**config.mk**
```make
export PLATFORM = asap7
export DESIGN_NAME = jtpopeye_rom_resp
export DESIGN_NICKNAME = d
export VERILOG_FILES = /design/src/rtl/jtpopeye_pkg.sv /design/src/rtl/jtpopeye_rfsh_cnt.sv /design/src/rtl/jtpopeye_rom_resp.sv
export SDC_FILE = /design/constraint.sdc
export NUM_CORES = 1
export LEC_CHECK = 0
export ABC_AREA = 1
export ABC_CLOCK_PERIOD_IN_PS = 420
export CORE_MARGIN = 1.2
export CORE_UTILIZATION = 30
export CORNER = TC
export CTS_BUF_LIST = BUFx8_ASAP7_75t_R BUFx16f_ASAP7_75t_R
export DETAILED_ROUTE_END_ITERATION = 8
export DONT_BUFFER_PORTS = 1
export SLEW_MARGIN = 20
export SYNTH_ARGS = -nofsm -noshare
export SYNTH_HDL_FRONTEND = slang
export SYNTH_HIERARCHICAL = 1
export SYNTH_MINIMUM_KEEP_SIZE = 0
export SYNTH_SLANG_ARGS = --single-unit
```
**constraint.sdc**
```tcl
# times in ps, capacitances in fF
create_clock -name clk -period 420 [get_ports clk]
set_input_delay 21 -clock clk [delete_from_list [all_inputs] [get_ports clk]]
set_output_delay 21 -clock clk [all_outputs]
set_load 2 [all_outputs]
```
**src/rtl/jtpopeye_pkg.sv**
```systemverilog
// Shared types and default sizing for the Popeye ROM read responder.
package jtpopeye_pkg;

    localparam int AW_DEF          = 22;
    localparam int RFSH_PERIOD_DEF = 312;
    localparam int RFSH_MAX_DEF    = 4;

    // Responder FSM: one 32-bit request becomes two 16-bit reads; refresh is
    // a separate state so it can never split the two halves of a read.
    typedef enum logic [1:0] {
        ST_IDLE  = 2'd0,
        ST_RD_LO = 2'd1,
        ST_RD_HI = 2'd2,
        ST_RFSH  = 2'd3
    } rom_st_e;

endpackage

```
**src/rtl/jtpopeye_rfsh_cnt.sv**
```systemverilog
// Refresh credit bookkeeping: a free-running period counter earns one credit
// per RFSH_PERIOD cycles, the responder spends one per completed refresh.
module jtpopeye_rfsh_cnt
    import jtpopeye_pkg::*;
#(
    parameter int RFSH_PERIOD = RFSH_PERIOD_DEF,
    parameter int RFSH_MAX    = RFSH_MAX_DEF,
    localparam int CW         = $clog2(RFSH_MAX + 1),
    localparam int PW         = $clog2(RFSH_PERIOD + 1)
) (
    input  logic          clk,
    input  logic          rst_n,
    input  logic          clear,
    input  logic          spend,
    output logic [CW-1:0] credits,
    output logic          pending,
    output logic          urgent
);

    logic [PW-1:0] per;
    logic          earn;
    logic          sat;

    assign earn    = (per == PW'(RFSH_PERIOD - 1));
    assign sat     = (credits == CW'(RFSH_MAX));
    assign pending = (credits != '0);
    assign urgent  = sat;

    // Period counter wraps every RFSH_PERIOD cycles; the wrap cycle earns.
    always_ff @(posedge clk) begin
        if (!rst_n || clear)
            per <= '0;
        else if (earn)
            per <= '0;
        else
            per <= per + 1'b1;
    end

    // Saturating credit count; a simultaneous earn and spend cancel out.
    always_ff @(posedge clk) begin
        if (!rst_n || clear)
            credits <= '0;
        else if (earn && !spend && !sat)
            credits <= credits + 1'b1;
        else if (spend && !earn && pending)
            credits <= credits - 1'b1;
    end

endmodule

```
**src/rtl/jtpopeye_rom_resp.sv**
```systemverilog
// Responder end of the game ROM-read handshake. Each accepted 32-bit request
// is served as two 16-bit memory reads (addr, addr+1); refresh is slotted in
// between requests, opportunistically during blanking or forced when overdue.
module jtpopeye_rom_resp
    import jtpopeye_pkg::*;
#(
    parameter int AW          = AW_DEF,
    parameter int RFSH_PERIOD = RFSH_PERIOD_DEF,
    parameter int RFSH_MAX    = RFSH_MAX_DEF
) (
    input  logic          clk,
    input  logic          rst_n,
    input  logic          loop_rst,
    input  logic          downloading,
    // game side
    input  logic          sdram_req,
    input  logic [AW-1:0] sdram_addr,
    output logic          sdram_ack,
    output logic [31:0]   data_read,
    output logic          data_rdy,
    input  logic          refresh_en,
    // memory side
    output logic [AW-1:0] mem_addr,
    output logic          mem_rd,
    input  logic          mem_rdy,
    input  logic [15:0]   mem_data,
    output logic          mem_rfsh,
    input  logic          mem_rfsh_done
);

    localparam int CW = $clog2(RFSH_MAX + 1);

    rom_st_e       st, st_nx;
    logic [AW-1:0] addr;
    logic [15:0]   lo;
    logic          take, lo_ld, done, spend;
    logic [CW-1:0] credits;
    logic          pending, urgent;

    jtpopeye_rfsh_cnt #(
        .RFSH_PERIOD (RFSH_PERIOD),
        .RFSH_MAX    (RFSH_MAX)
    ) u_rfsh (
        .clk     (clk),
        .rst_n   (rst_n),
        .clear   (loop_rst),
        .spend   (spend),
        .credits (credits),
        .pending (pending),
        .urgent  (urgent)
    );

    // Memory strobes decode straight from the state register, so they are
    // clean and drop the cycle after the FSM leaves a read/refresh state.
    assign mem_rd   = (st == ST_RD_LO) || (st == ST_RD_HI);
    assign mem_rfsh = (st == ST_RFSH);
    assign mem_addr = (st == ST_RD_HI) ? addr + AW'(1) : addr;

    // Next-state: download blocks everything, overdue refresh beats a new
    // request, a new request beats an opportunistic refresh. A download
    // aborts an in-flight read (the game re-requests afterwards), but a
    // refresh already issued always runs to completion.
    always_comb begin
        st_nx = st;
        take  = 1'b0;
        lo_ld = 1'b0;
        done  = 1'b0;
        spend = 1'b0;
        case (st)
            ST_IDLE: begin
                if (downloading)
                    st_nx = ST_IDLE;
                else if (urgent)
                    st_nx = ST_RFSH;
                else if (sdram_req) begin
                    take  = 1'b1;
                    st_nx = ST_RD_LO;
                end else if (refresh_en && pending)
                    st_nx = ST_RFSH;
            end
            ST_RD_LO: begin
                if (downloading)
                    st_nx = ST_IDLE;
                else if (mem_rdy) begin
                    lo_ld = 1'b1;
                    st_nx = ST_RD_HI;
                end
            end
            ST_RD_HI: begin
                if (downloading)
                    st_nx = ST_IDLE;
                else if (mem_rdy) begin
                    done  = 1'b1;
                    st_nx = ST_IDLE;
                end
            end
            ST_RFSH: begin
                if (mem_rfsh_done) begin
                    spend = 1'b1;
                    st_nx = ST_IDLE;
                end
            end
            default: st_nx = ST_IDLE;
        endcase
    end

    // State, request latch and game-side response registers.
    always_ff @(posedge clk) begin
        if (!rst_n || loop_rst) begin
            st        <= ST_IDLE;
            addr      <= '0;
            lo        <= '0;
            data_read <= '0;
            data_rdy  <= 1'b0;
            sdram_ack <= 1'b0;
        end else begin
            st        <= st_nx;
            sdram_ack <= take;
            data_rdy  <= done;
            if (take)
                addr <= sdram_addr;
            if (lo_ld)
                lo <= mem_data;
            if (done)
                data_read <= {mem_data, lo};
        end
    end

endmodule
```
**asap7_excerpts/config.mk**
```make
# From asap7/config.mk (excerpt)
# The design's config.mk overrides what is set with ?=.
export DONT_USE_CELLS          = *x1p*_ASAP7* *xp*_ASAP7*
export DONT_USE_CELLS          += SDF* ICG*
export MIN_ROUTING_LAYER       ?= M2
export MIN_CLK_ROUTING_LAYER   ?= M4
export MAX_ROUTING_LAYER       ?= M7
```
**asap7_excerpts/tech.lef**
```lef
# From asap7/lef/asap7_tech_1x_201209.lef (excerpt)
LAYER M2
  TYPE ROUTING ;
  DIRECTION HORIZONTAL ;
  WIDTH 0.018 ;
  PITCH 0.045 0.036 ;
END M2
LAYER M3
  TYPE ROUTING ;
  DIRECTION VERTICAL ;
  PITCH 0.036 ;
  WIDTH 0.018 ;
END M3
LAYER M4
  TYPE ROUTING ;
  DIRECTION HORIZONTAL ;
  PITCH 0.048 ;
  WIDTH 0.024 ;
END M4
LAYER M5
  TYPE ROUTING ;
  DIRECTION VERTICAL ;
  PITCH 0.048 ;
  WIDTH 0.024 ;
END M5
LAYER M6
  TYPE ROUTING ;
  DIRECTION HORIZONTAL ;
  PITCH 0.064 ;
  WIDTH 0.032 ;
END M6
LAYER M7
  TYPE ROUTING ;
  DIRECTION VERTICAL ;
  PITCH 0.064 ;
  WIDTH 0.032 ;
  TYPE ROUTING ;
  DIRECTION VERTICAL ;
END M7
# From asap7/lef/asap7sc7p5t_28_R_1x_220121a.lef (excerpt)
SITE asap7sc7p5t
  CLASS CORE ;
  SIZE 0.054 BY 0.270 ;
END asap7sc7p5t
```
**asap7_excerpts/setRC.tcl**
```tcl
# From asap7/setRC.tcl (excerpt)
# kohm/um and fF/um, for estimates until the routed wires are extracted.
set_layer_rc -layer M2 -resistance 4.62311E-02 -capacitance 1.84542E-01
set_layer_rc -layer M3 -resistance 3.63251E-02 -capacitance 1.53955E-01
set_layer_rc -layer M4 -resistance 2.03083E-02 -capacitance 1.89434E-01
set_layer_rc -layer M5 -resistance 1.93005E-02 -capacitance 1.71593E-01
set_layer_rc -layer M6 -resistance 1.18619E-02 -capacitance 1.76146E-01
set_layer_rc -layer M7 -resistance 1.25311E-02 -capacitance 1.47030E-01
set_wire_rc -signal -resistance 3.23151E-02 -capacitance 1.73323E-01
set_wire_rc -clock -resistance 5.13971E-02 -capacitance 1.44549E-01
```
**asap7_excerpts/cells.lib**
```liberty
/* Excerpt of the cell library that the flow read, with its values unchanged. It holds, for a
   selection of cell families, the type with the most instances after synthesis (run 1). It also
   covers part of the worst setup path after layout (run 1). Some of that path's arcs have their
   delay table, with only the index points near the path's slews and loads. Of an arc's conditions,
   only those that set its delay on the path are kept. The other tables are samples, cut to their
   first index points. All files have the units and conditions of the first. Other cells, attributes
   and tables are omitted. */
/* asap7/lib/NLDM/asap7sc7p5t_AO_RVT_TT_nldm_211120.lib.gz */
library (asap7sc7p5t_AO_RVT_TT_nldm_211120) {
  delay_model : table_lookup;
  capacitive_load_unit (1,ff);
  leakage_power_unit : "1pW";
  time_unit : "1ps";
  voltage_unit : "1V";
  input_threshold_pct_fall : 50;
  input_threshold_pct_rise : 50;
  nom_temperature : 25;
  nom_voltage : 0.7;
  output_threshold_pct_fall : 50;
  output_threshold_pct_rise : 50;
  slew_lower_threshold_pct_fall : 10;
  slew_lower_threshold_pct_rise : 10;
  slew_upper_threshold_pct_fall : 90;
  slew_upper_threshold_pct_rise : 90;
  operating_conditions (PVT_0P7V_25C) {
    process : 1;
    temperature : 25;
    voltage : 0.7;
  }
  cell (AOI21x1_ASAP7_75t_R) {
    area : 0.11664;
    leakage_power () {
      value : 126.959;
    }
    pin (Y) {
      direction : output;
      function : "(!A1 * !B) + (!A2 * !B)";
    }
    pin (A1) {
      direction : input;
      capacitance : 1.11252;
    }
    pin (A2) {
      direction : input;
      capacitance : 0.963289;
    }
    pin (B) {
      direction : input;
      capacitance : 1.13437;
    }
  }
}
/* asap7/lib/NLDM/asap7sc7p5t_INVBUF_RVT_TT_nldm_220122.lib.gz */
library (asap7sc7p5t_INVBUF_RVT_TT_nldm_211120) {
  lu_table_template (delay_template_7x7_x1) {
    variable_1 : input_net_transition;
    variable_2 : total_output_net_capacitance;
  }
  cell (INVx1_ASAP7_75t_R) {
    area : 0.04374;
    leakage_power () {
      value : 51.1588;
    }
    pin (Y) {
      direction : output;
      function : "!A";
    }
    pin (A) {
      direction : input;
      capacitance : 0.619928;
    }
  }
  cell (INVx5_ASAP7_75t_R) {
    area : 0.10206;
    pin (Y) {
      direction : output;
      function : "!A";
      timing () {
        related_pin : "A";
        timing_sense : negative_unate;
        timing_type : combinational;
        cell_fall (delay_template_7x7_x1) {
          index_1 ("40, 80");
          index_2 ("2.88, 5.76");
          values ( \
            "11.7272, 15.7942", \
            "15.1485, 20.7386" \
          );
        }
      }
    }
    pin (A) {
      direction : input;
      capacitance : 2.90749;
    }
  }
}
/* asap7/lib/NLDM/asap7sc7p5t_OA_RVT_TT_nldm_211120.lib.gz */
library (asap7sc7p5t_OA_RVT_TT_nldm_211120) {
  cell (OA21x2_ASAP7_75t_R) {
    area : 0.10206;
    leakage_power () {
      value : 177.822;
    }
    pin (Y) {
      direction : output;
      function : "(A1 * B) + (A2 * B)";
    }
    pin (A1) {
      direction : input;
      capacitance : 0.554684;
    }
    pin (A2) {
      direction : input;
      capacitance : 0.584891;
    }
    pin (B) {
      direction : input;
      capacitance : 0.572654;
    }
  }
}
/* asap7/lib/NLDM/asap7sc7p5t_SEQ_RVT_TT_nldm_220123.lib */
library (asap7sc7p5t_SEQ_RVT_TT_nldm_220123) {
  lu_table_template (delay_template_7x7) {
    variable_1 : input_net_transition;
    variable_2 : total_output_net_capacitance;
  }
  power_lut_template (passive_power_template_7x1) {
    variable_1 : input_transition_time;
  }
  cell (DFFHQNx1_ASAP7_75t_R) {
    area : 0.2916;
    leakage_power () {
      value : 229.737;
    }
    pin (QN) {
      direction : output;
      function : "IQN";
      timing () {
        related_pin : "CLK";
        timing_sense : non_unate;
        timing_type : rising_edge;
        cell_rise (delay_template_7x7) {
          index_1 ("5, 10, 20, 40");
          index_2 ("1.44, 2.88, 5.76, 11.52");
          values ( \
            "51.7585, 59.6949, 73.0025, 96.6372", \
            "53.4897, 61.4278, 74.7336, 98.3684", \
            "56.7494, 64.6866, 77.9935, 101.628", \
            "62.1524, 70.0953, 83.3979, 107.046" \
          );
        }
      }
    }
    pin (CLK) {
      direction : input;
      capacitance : 0.474736;
      internal_power () {
        when : "(!D * !QN)";
        fall_power (passive_power_template_7x1) {
          index_1 ("5, 10, 20");
          values ( \
            "0.573837, 0.570405, 0.564506" \
          );
        }
      }
    }
    pin (D) {
      direction : input;
      capacitance : 0.558822;
    }
    ff (IQN,IQNN) {
      clocked_on : "CLK";
      next_state : "!D";
    }
  }
}
/* asap7/lib/NLDM/asap7sc7p5t_SIMPLE_RVT_TT_nldm_211120.lib.gz */
library (asap7sc7p5t_SIMPLE_RVT_TT_nldm_211120) {
  lu_table_template (delay_template_7x7_x1) {
    variable_1 : input_net_transition;
    variable_2 : total_output_net_capacitance;
  }
  cell (AND3x1_ASAP7_75t_R) {
    area : 0.08748;
    pin (Y) {
      direction : output;
      function : "(A * B * C)";
      timing () {
        related_pin : "A";
        timing_sense : positive_unate;
        timing_type : combinational;
        cell_rise (delay_template_7x7_x1) {
          index_1 ("40, 80");
          index_2 ("2.88, 5.76, 11.52");
          values ( \
            "41.3084, 53.1461, 75.9972", \
            "47.9587, 60.032, 83.1851" \
          );
        }
      }
    }
    pin (A) {
      direction : input;
      capacitance : 0.589755;
    }
    pin (B) {
      direction : input;
      capacitance : 0.553015;
    }
    pin (C) {
      direction : input;
      capacitance : 0.55229;
    }
  }
  cell (NAND2x1_ASAP7_75t_R) {
    area : 0.08748;
    pin (Y) {
      direction : output;
      function : "(!A) + (!B)";
      timing () {
        related_pin : "B";
        timing_sense : negative_unate;
        timing_type : combinational;
        cell_fall (delay_template_7x7_x1) {
          index_1 ("20, 40, 80, 160");
          index_2 ("1.44, 2.88");
          values ( \
            "13.1088, 17.7457", \
            "16.8992, 23.1671", \
            "21.3879, 30.0204", \
            "26.6206, 38.4652" \
          );
        }
      }
    }
    pin (A) {
      direction : input;
      capacitance : 0.990183;
    }
    pin (B) {
      direction : input;
      capacitance : 0.990331;
    }
  }
  cell (NOR2x1_ASAP7_75t_R) {
    area : 0.08748;
    pin (Y) {
      direction : output;
      function : "(!A * !B)";
      timing () {
        related_pin : "B";
        timing_sense : negative_unate;
        timing_type : combinational;
        cell_rise (delay_template_7x7_x1) {
          index_1 ("20, 40, 80");
          index_2 ("1.44, 2.88, 5.76");
          values ( \
            "15.8252, 21.623, 32.8967", \
            "20.4139, 27.8606, 39.4473", \
            "26.358, 36.3008, 51.8688" \
          );
        }
      }
    }
    pin (A) {
      direction : input;
      capacitance : 1.00136;
    }
    pin (B) {
      direction : input;
      capacitance : 1.01718;
    }
  }
  cell (XNOR2x1_ASAP7_75t_R) {
    area : 0.17496;
    pin (Y) {
      direction : output;
      function : "(A * B) + (!A * !B)";
      timing () {
        related_pin : "B";
        timing_sense : positive_unate;
        timing_type : combinational;
        when : "A";
        cell_rise (delay_template_7x7_x1) {
          index_1 ("20, 40");
          index_2 ("1.44, 2.88");
          values ( \
            "24.8575, 28.4191", \
            "28.6793, 32.3506" \
          );
        }
      }
    }
    pin (A) {
      direction : input;
      capacitance : 1.51956;
    }
    pin (B) {
      direction : input;
      capacitance : 1.51635;
    }
  }
}
```
# After elaboration in Yosys (flattened, before gate mapping)
# Cells that the tools add are included.
# Widths: inputs -> output; s select.
totals:
  regBits: 86
  input_bits: 46
  out_inout_bits: 58
  word_cells: 60
op_classes:
  add_sub_neg: 4
  n_eq_ne: 9
  muxes: 23
  reduce_logical: 16
op_table:
  columns: ["operator", "n"]
  rows:
  - ["$add 22x1->22 const B", 1]
  - ["$mux 22", 1]
  - ["$mux 2", 9]
  - ["$mux 1", 10]
  - ["$add 9x1->9 const B", 1]
  - ["$eq 9x9->1 const B", 1]
  - ["$pmux 2 s4", 1]
  - ["$mux 3", 2]
  - ["$ne 3x3->1 const B", 2]
  - ["$logic_and 1x1->1", 5]
  - ["$ne 5x4->1 const B", 1]
  - ["$eq 2x2->1 const B", 2]
  - ["$logic_not 1->1", 4]
  - ["$reduce_and 4->1", 1]
  - ["$add 3x1->3 const B", 1]
  - ["$eq 3x3->1 const B", 1]
  - ["$reduce_bool 3->1", 1]
  - ["$sub 3x1->3 const B", 1]
  - ["$eq 2x1->1 const B", 1]
  - ["$logic_not 2->1", 1]
  - ["$logic_or 1x1->1", 2]
  - ["$ne 2x1->1 const B", 1]
  - ["$reduce_bool 2->1", 1]
  - ["$reduce_or 2->1", 1]

# Longest topological paths before layout
# Gate-level depths: netlist (run 1).
logic_depth:
  ltp_word: 7
  mapped_depth: 9

# Hierarchy
# The synthesis (run 1) kept the hierarchy.
modules_own_cells:
  columns: ["mod", "instances", "cells_each", "area_each_um2", "seq_area_each_um2"]
  rows:
  - ["jtpopeye_rom_resp", 1, 408, 55.244, 21.578]
  - ["jtpopeye_rfsh_cnt", 1, 88, 11.649, 3.499]

# Worst setup path after synthesis (run 1)
# Ideal clock, no wire load.
synth_path:
  path_type: "register to register"
  from: "reg st[1]"
  to: "reg u_rfsh.credits[2]"
  setup_time_ps: 20.4
  arrival_time_ps: 228.6
  path_slack_ps: 171.0
  stages_incl_launch_ff: 9
  n_path_buf: 0
  synth_period_minus_slack_ps: 249.0
  path_cell_list: "DFFHQNx1 NOR2x1 AND2x2 OAI21x1 AOI21x1 NAND2x1 NAND2x1 OAI21x1 NOR2x2"
synth_between:
  elab_chain_cells: 6
  word_cells_on_any_way: 9
  cone_classes: "eq/ne (1); mux (2); reduce/logical (6)"
synth_rtl:
  columns: ["item", "line_no", "rtl"]
  rows:
  - ["start: declaration", "jtpopeye_rom_resp.sv:33", "rom_st_e st, st_nx;"]
  - ["start signal: assignment", "jtpopeye_rom_resp.sv:117", "st <= st_nx;"]
  - ["$eq 2x2->1 *", null, null]
  - ["net mem_rfsh", "jtpopeye_rom_resp.sv:27", "output logic mem_rfsh,"]
  - ["$mux 1 *", "jtpopeye_rom_resp.sv:69", "case (st)"]
  - ["net spend", "jtpopeye_rom_resp.sv:36", "logic take, lo_ld, done, spend;"]
  - ["$logic_not 1->1", "jtpopeye_rfsh_cnt.sv:43", "else if (earn && !spend && !sat)"]
  - ["$logic_and 1x1->1 (2 in a row)", "jtpopeye_rfsh_cnt.sv:43", null]
  - ["$mux 3 / $reduce_bool 2->1 (equally long branches)", null, null]
  - ["end signal: assignment", "jtpopeye_rfsh_cnt.sv:44", "credits <= credits + 1'b1;"]
  - ["end signal: assignment", "jtpopeye_rfsh_cnt.sv:46", "credits <= credits - 1'b1;"]
  - ["end: declaration", "jtpopeye_rfsh_cnt.sv:15", "output logic [CW-1:0] credits,"]
# Mark *: on every way through the listed nets, which the timed path passes. The rest lies on a longest branch.
# A chain may end at the register's enable or synchronous reset.

# Final worst setup path (run 1)
layout_path:
  from: "reg st[0]"
  to: "out mem_addr[13]"
layout_between:
  elab_chain_cells: 2
layout_rtl:
  columns: ["item", "line_no", "rtl"]
  rows:
  - ["$eq 2x2->1", "jtpopeye_rom_resp.sv:57", "assign mem_addr = (st == ST_RD_HI) ? addr + AW'(1) : addr;"]
  - ["$mux 22", "jtpopeye_rom_resp.sv:57", null]
  - ["end: declaration", "jtpopeye_rom_resp.sv:23", "output logic [AW-1:0] mem_addr,"]
# Every way passes these cells.

# Cells and area after synthesis (run 1), for the excerpt's cell types
synth_cells_by_type:
  columns: ["cell_type", "n", "total_area_um2"]
  rows:
  - ["DFFHQNx1", 86, 25.078]
  - ["OA21x2", 72, 7.348]
  - ["AOI21x1", 59, 6.882]
  - ["INVx1", 55, 2.406]
  - ["NOR2x1", 45, 3.937]
  - ["NAND2x1", 30, 2.624]
  - ["AND3x1", 9, 0.787]
  - ["XNOR2x1", 4, 0.700]
  - ["INVx5", 2, 0.204]
  - ["types not in the excerpt (25)", 134, 16.927]
  - ["all cells", 496, 66.893]

# Worst setup path after layout (run 1), arc by arc
# Loads are pin plus wire capacitance. Wire resistance can move a delay away from a plain table lookup.
layout_launch:
  path_type: "register to output"
  launch_clock_arrival_ps: 54.0
layout_arcs:
  columns: ["cell_type", "arc", "edges", "input_wire_delay_ps", "input_transition_ps", "load_fF", "cell_delay_ps"]
  rows:
  - ["DFFHQNx1", "CLK -> QN", "rise -> rise", 0.0, 17.9, 5.66, 76.6]
  - ["INVx5", "A -> Y", "rise -> fall", 0.4, 61.4, 5.67, 18.0]
  - ["NOR2x2", "B -> Y", "fall -> rise", 0.6, 21.4, 11.67, 32.8]
  - ["AND3x1", "A -> Y", "rise -> rise", 2.5, 62.7, 6.70, 60.1]
  - ["NAND2x1", "B -> Y", "rise -> fall", 1.5, 66.8, 2.17, 23.8]
  - ["NOR2x1", "B -> Y", "fall -> rise", 0.2, 29.6, 1.60, 18.7]
  - ["XNOR2x1", "B -> Y", "rise -> rise", 0.1, 23.2, 2.40, 27.8]
layout_capture:
  arrival_time_ps: 317.4
  t_required_ps: 399.0
  path_slack_ps: 81.6

==> metrics.txt, run 1 <==
Max IR drop VDD 2.593 mV; fraction of layout cells with a size suffix above 1 42.66%; clock latency on the worst-skew pair 55 ps; post-synthesis instance total 495; largest net degree at the start of global routing 45; Max clock buf depth 2; total power 493.1 µW; first-pass GRT wire length 2.163 mm; H-tree depth reported by CTS 3; core footprint 216.5 µm²; Synth Area per Inst 0.1350 µm²; CP max FO 12; RD Place Congestion 0.5036; WP data required 399 ps; Starting Density 30.88%; Fill cells 1005; Hold Path Cell Cnt 3; clock buffer count from CTS 9; skew final 4.033 ps; final setup fails 0; clk slew on worst S/H paths 21 ps; Arr. time, crit path 317 ps; Post-DRT Antenna Nets 0; Initial DRC Count 80; Setup TNS 0 ps; GRT Util Overall 5.622%; WL/cell 1.997 µm; RSZ-0062 raised after global routing no; post-layout min period 338.4 ps; CTS tree built; nets 614; Final WS setup 81.56 ps; syn nets 541; DRT Wirelength 1.358 mm; area delta synth->final 13.41%; worst hold path class in2reg; Final Max Tran Viols 0; Crit. End Element output port; Antenna Cells 0; num rows 54; Pre-Repair DR Iteration Count 3; leak pwr 68.42 nW; number of buffers added on ports 0; most common cell after layout, fill and taps aside DFFHQNx1; CTS sink cnt 86; Synth warnings 33; Fmax 2.955 GHz; Via density 6.165; Post-DP Area 67.30 µm²; DR vias 4192; Cell Pwr Density 6504 nW/µm²; Post-Place Cells 581; fin crit share 80.58%; critical path type reg2out; final instance area 75.82 µm²; Least-Margin Pin Slew 129.6 ps; Max-cap violations 0; vias in the first global route 4228; Die ar. 300.2 µm²; IO Pins 104; Non-Filler Instances 680; most frequent cells in the layout DFFHQNx1 (86), BUFx2 (84), OA21x2 (72), AOI21x1 (59), INVx1 (54); R2R depth 6; outcome finished, final reports clean; synthesized area 66.85 µm²; worst relative slew slack 59.52%; final hold slack 3.921 ps; die width 17.33 µm; Post-DP HPWL 1.035 mm; final hold violations 0; GRT overflow 0; fin util 35.02%; crit start category flop; Die H 17.33 µm; Residual DRC 0; CTS root buf BUFx8; Place WS 109.7 ps
## path summary, 6_finish.rpt
kind                        from                         end  slack, ps
max           st[0]$_SDFFE_PP0P_                mem_addr[13]         82
min                  mem_data[3]  data_read[19]$_SDFFE_PP0P_          4
max reg2reg   st[0]$_SDFFE_PP0P_  data_read[28]$_SDFFE_PP0P_        111
min reg2reg  lo[12]$_SDFFE_PP0P_  data_read[12]$_SDFFE_PP0P_         53
## registers in the layout, summed over array words and instances (netlist names)
name,cells
data_read,32
addr,22
lo,16
u_rfsh/per,9
u_rfsh/credits,3
st,2
data_rdy,1
sdram_ack,1
## power breakdown
part	switching, mW	internal, mW
logic	0.0263	0.0214
clock network	0.0956	0.0963
registers	0.00586	0.248
total	0.128	0.365
## routing by layer
layer,global-route usage (%),vias up,wire length (µm)
M7,0,-,0
M6,0,0,0
M5,1.580,0,55
M4,2.883,56,133
M3,11.16,208,639
M2,11.86,2210,530
M1,-,1718,-
## timing repair
action,in CTS,in global routing
hold endpoints to repair,62,0
setup buffers,0,0
hold buffers,84,0
resized for setup,0,0
## area by class of cell
cell class | instances | area (µm²) | area share (%)
sequential | 86 | 25.08 | 33.08
inverter | 69 | 3.455 | 4.558
multi-input combinational | 316 | 35.39 | 46.67
clock buffer | 10 | 1.895 | 2.500
clock inverter | 5 | 0.4957 | 0.6538
timing repair buffer | 86 | 6.357 | 8.385
tap | 108 | 3.149 | 4.154
## critical path: stages, from the launching register on
cell and delay, ps:
DFFHQNx1 77, INVx5 18, NOR2x2 33, AND3x1 60, NAND2x1 24, NOR2x1 19
XNOR2x1 28
Note: power is estimated with default switching activity, not from simulation.
==> run 2, diff against run 1 <==
- ABC_CLOCK_PERIOD_IN_PS: 420 -> 295
- clock period: 420 -> 295 ps (I/O delays scaled with it)
==> run 2 against run 1 <==
Core utilization increased by 2.6 points. Clock skew increased by 0.79 ps. Flip-flop and latch count unchanged. Global-route usage increased by 0.053 points. Design area increased by 7.4%. Hold slack got worse by 2.6 ps. Final cell count increased by 10%. Combinational power increased by 81%. Via count increased by 7.5%. Register-to-register slack got worse by 96 ps. Die area unchanged. Sequential share of layout area decreased by 2.2 points. Largest cell class unchanged. Highest routed layer unchanged.
==> metrics.txt, run 2 (synthesis gave the netlist of run 1 again) <==
Crit. End Element output port; M4 wire len 120 µm; Post-DRT Antenna Nets 0; crit path from st[0]$_SDFFE_PP0P_; Largest register FFs 32; DR vias 4506; Initial DRC Count 63; die width 17.33 µm; leak pwr 76.05 nW; Buf+Inv Stages, Crit Path 2; core footprint 216.5 µm²; DRT M2 WL 561 µm; Cell Pwr Density 8698 nW/µm²; Via density 6.016; Post-Place Cells 588; biggest regs data_read (32), addr (22), lo (16); final hold slack 1.369 ps; RR Startpoint u_rfsh/credits[0]$_SDFFE_PP0P_; final hold violations 0; post-layout min period 285.5 ps; clk slew on worst S/H paths 19 ps; Reg with most FFs data_read; Residual DRC 0; area of the multi-input gates 35.46 µm²; most frequent cells in the layout BUFx2 (127), DFFHQNx1 (82), OA21x2 (72), AOI21x1 (59), INVx1 (54); fin crit share 96.78%; Setup TNS 0 ps; vias in the first global route 4423; CTS root buf BUFx8; Starting Density 30.88%; register area 25.14 µm²; min-delay src loop_rst; DRT Wirelength 1.387 mm; final instance area 81.43 µm²; GRT Util Overall 5.675%; outcome finished, final reports clean; first-pass GRT wire length 2.187 mm; final setup fails 0; Antenna Cells 0; Fmax 3.503 GHz; Non-Filler Instances 749; Max-cap violations 0; Max IR drop VDD 3.450 mV; Max clock buf depth 2; RD Place Congestion 0.5170; clock buffer count from CTS 9; total power 708.2 µW; WP data required 280 ps; clock latency on the worst-skew pair 57 ps; Least-Margin Pin Slew 143.6 ps; CTS sink cnt 86; CP Cell Sequence INVx5, NOR2x2, BUFx6f, AND3x4, NAND2x2, NOR2x1, XOR2x1; worst hold path class in2reg; Worst path max stage delay 71 ps; Pre-Repair DR Iteration Count 3; M3 WL post-DR 650 µm; worst relative slew slack 55.13%; Post-DP Area 67.86 µm²; critical path type reg2out; CP max FO 7; Post-DP HPWL 1.027 mm; RSZ-0062 raised after global routing yes; Die H 17.33 µm; most common cell after layout, fill and taps aside BUFx2; H-tree depth reported by CTS 3; skew final 4.823 ps; Fill cells 1005; fraction of layout cells with a size suffix above 1 49.77%; nets 682; CP top delay family flip-flops; IO Pins 104; area delta synth->final 21.81%; Final Max Tran Viols 0; WL/cell 1.852 µm; number of buffers added on ports 0; Worst R2R Setup Slack 15 ps; CP max stage cell DFFHQNx2; largest net degree at the start of global routing 33; GRT overflow 0; Arr. time, crit path 271 ps; Die ar. 300.2 µm²; crit start category flop; num rows 54; CTS tree built
[run 2: cell types whose count changed in the layout (fill, tap and decap cells not counted), sizes merged]
cell,delta
BUF,+67
CKINVDC,+1
INV,+1
[run 2: worst reg2reg max path, stage by stage (launching register included)]
cell and delay, ps:
DFFHQNx1 66, NAND2x2 28, NOR2x2 18, NOR2x2 20, AND3x4 32, INVx4 8
BUFx3 32, AOI21x1 22, OA21x2 27, BUFx2 17
[run 2: timing repair]
item                                    4_1_cts  5_1_grt
pin swaps                                     1        0
setup buffers                                 3       15
resized for setup                             8        0
endpoints found under the hold margin        62        5
endpoints found under the setup margin       17        5
hold buffers                                122        5
[run 2: per-layer routing]
metal,share of wire (%),vias up,global-route usage (%)
M1,-,1855,-
M3,47,193,10.97
M4,8.7,62,2.495
M7,0,-,0
M2,40,2396,12.48
M6,0,0,0
M5,3.9,0,1.848
[run 2: area by class of cell]
| class | count | share of cell area (%) |
|---|---|---|
| clock buffers | 9 | 1.934 |
| clock inverters | 7 | 1.128 |
| inverters | 69 | 4.244 |
| multi-input cells | 316 | 43.55 |
| flip-flops and latches | 86 | 30.87 |
| well taps | 108 | 3.868 |
| repair buffers | 154 | 14.41 |
[run 2: through the flow]
step                      util [%]  setup slack, ps
after global placement       31.34            33.96
after floorplan                  -            46.02
final                        37.61            9.501
after CTS                    36.81           -1.132
after detailed placement     31.34            29.77
after global routing         37.61          -0.8936
[run 2: report_power, final]
group          internal [mW]  switching [mW]
Combinational         0.0435          0.0427
Sequential             0.352         0.00741
Clock                  0.119           0.143
[run 2: path summary, 6_finish.rpt]
| kind | endpoint | depth (start not counted) |
|---|---|---|
| setup / recovery | mem_addr[15] | 7 |
| hold / removal | u_rfsh/credits[1]$_SDFFE_PP0P_ | 4 |
| setup reg to reg | addr[17]$_SDFFE_PP0P_ | 9 |
| hold reg to reg | data_read[13]$_SDFFE_PP0P_ | 1 |
==> run 3, diff against run 2 <==
- HOLD_SLACK_MARGIN: default -> 5.0
==> run 3 against run 2 <==
First-iteration DRC count rose by 19%. Hold slack gained 7.6 ps. Critical path depth is the same. Total power hardly changed. Worst setup slack is essentially flat. Sequential share of layout area is 0.055 points lower. Critical path type unchanged. Critical endpoint unchanged. Largest cell class unchanged. Highest routed layer unchanged.
==> metrics.txt, run 3 (synthesis gave the netlist of run 1 again) <==
num rows 54; WL/cell 1.855 µm; DR vias 4535; Post-DP HPWL 1.027 mm; area delta synth->final 22.03%; most frequent cells in the layout BUFx2 (129), DFFHQNx1 (82), OA21x2 (72), AOI21x1 (59), INVx1 (54); critical path type reg2out; CP top delay family flip-flops; Die ar. 300.2 µm²; clk slew on worst S/H paths 19 ps; skew final 4.908 ps; fraction of layout cells with a size suffix above 1 49.92%; nets 684; Max clock buf depth 2; min-delay src mem_rfsh_done; GRT overflow 0; CTS tree built; CP max stage cell DFFHQNx2; largest net degree at the start of global routing 33; die width 17.33 µm; Pre-Repair DR Iteration Count 2; first-pass GRT wire length 2.189 mm; Via density 6.039; Starting Density 30.88%; RR Startpoint u_rfsh/credits[0]$_SDFFE_PP0P_; Fmax 3.502 GHz; worst hold path class in2reg; biggest regs data_read (32), addr (22), lo (16); CTS sink cnt 86; Post-DP Area 67.86 µm²; Cell Pwr Density 8683 nW/µm²; DRT Wirelength 1.393 mm; final instance area 81.58 µm²; Reg with most FFs data_read; Antenna Cells 0; Initial DRC Count 75; GRT Util Overall 5.679%; clock latency on the worst-skew pair 57 ps; CP max FO 7; Place WS 29.77 ps; Largest register FFs 32; final hold violations 0; CTS root buf BUFx8; RD Place Congestion 0.5170; vias in the first global route 4428; leak pwr 76.28 nW; H-tree depth reported by CTS 3; RSZ-0062 raised after global routing yes; IO Pins 104; number of buffers added on ports 0; final setup fails 0; Max-cap violations 0; Max IR drop VDD 3.453 mV; post-layout min period 285.5 ps; Die H 17.33 µm; most common cell after layout, fill and taps aside BUFx2; Post-DRT Antenna Nets 0; outcome finished, final reports clean; Setup TNS 0 ps; crit path from st[0]$_SDFFE_PP0P_; CP Cell Sequence INVx5, NOR2x2, BUFx6f, AND3x4, NAND2x2, NOR2x1, XOR2x1; Arr. time, crit path 271 ps; Least-Margin Pin Slew 148.8 ps; Crit. End Element output port; Residual DRC 0; clock buffer count from CTS 9; fin crit share 96.79%; core footprint 216.5 µm²; total power 708.3 µW; WP data required 280 ps; Final Max Tran Viols 0; worst relative slew slack 53.51%; Worst path max stage delay 71 ps; crit start category flop; Final WS setup 9.472 ps; Buf+Inv Stages, Crit Path 2
==> run 3: what timing repair did <==
| item | in CTS | in global routing |
|---|---|---|
| resized for setup | 8 | 0 |
| endpoints found under the hold margin | 63 | 7 |
| pin swaps | 1 | 0 |
| hold buffers | 122 | 7 |
| setup endpoints to repair | 17 | 5 |
| setup buffers | 3 | 15 |
==> run 3: layer usage <==
metal  vias up  wire length [µm]  global-route usage [%]
M2        2421               563                   12.53
M3         193               654                   10.98
M7           -                 0                       0
M5           0                55                   1.848
M4          62               119                   2.457
M1        1859                 -                       -
M6           0                 0                       0
==> run 3: area by class of cell <==
class | instances | area, µm²
multi-input cells | 316 | 35.46
fillers | 1009 | 134.9
inverters | 69 | 3.455
clock inverters | 7 | 0.9185
clock buffers | 9 | 1.575
well taps | 108 | 3.149
flip-flops and latches | 86 | 25.14
repair buffers | 156 | 11.88
==> run 3: path summary, 6_finish.rpt <==
path	to	slack, ps	cells past startpoint
worst min-delay path	st[0]$_SDFFE_PP0P_	9	5
worst min register to register	data_read[13]$_SDFFE_PP0P_	53	1
worst max register to register	addr[17]$_SDFFE_PP0P_	15	9
worst max-delay path	mem_addr[15]	9	7
==> run 3: stage by stage <==
step | hold WS [ps] | std cells | utilization (%)
6_report | 8.937 | 751 | 37.68
5_1_grt | 6.633 | 751 | 37.68
4_1_cts | -2.718 | 729 | 36.81
3_5_place_dp | 23.47 | 588 | 31.34
3_3_place_gp | 23.42 | 588 | 31.34
2_1_floorplan | 21.80 | 495 | -
==> run 3: power by group <==
part	switching, mW	total, mW	internal, mW
combinational	0.0429	0.0866	0.0437
clock	0.143	0.262	0.119
sequential	0.00741	0.360	0.352
==> run 3: tightest hold or removal path: stages <==
cell    delay (ps)
BUFx2           13
INVx1            6
AND2x2          21
NOR3x1          14
NOR2x1          11
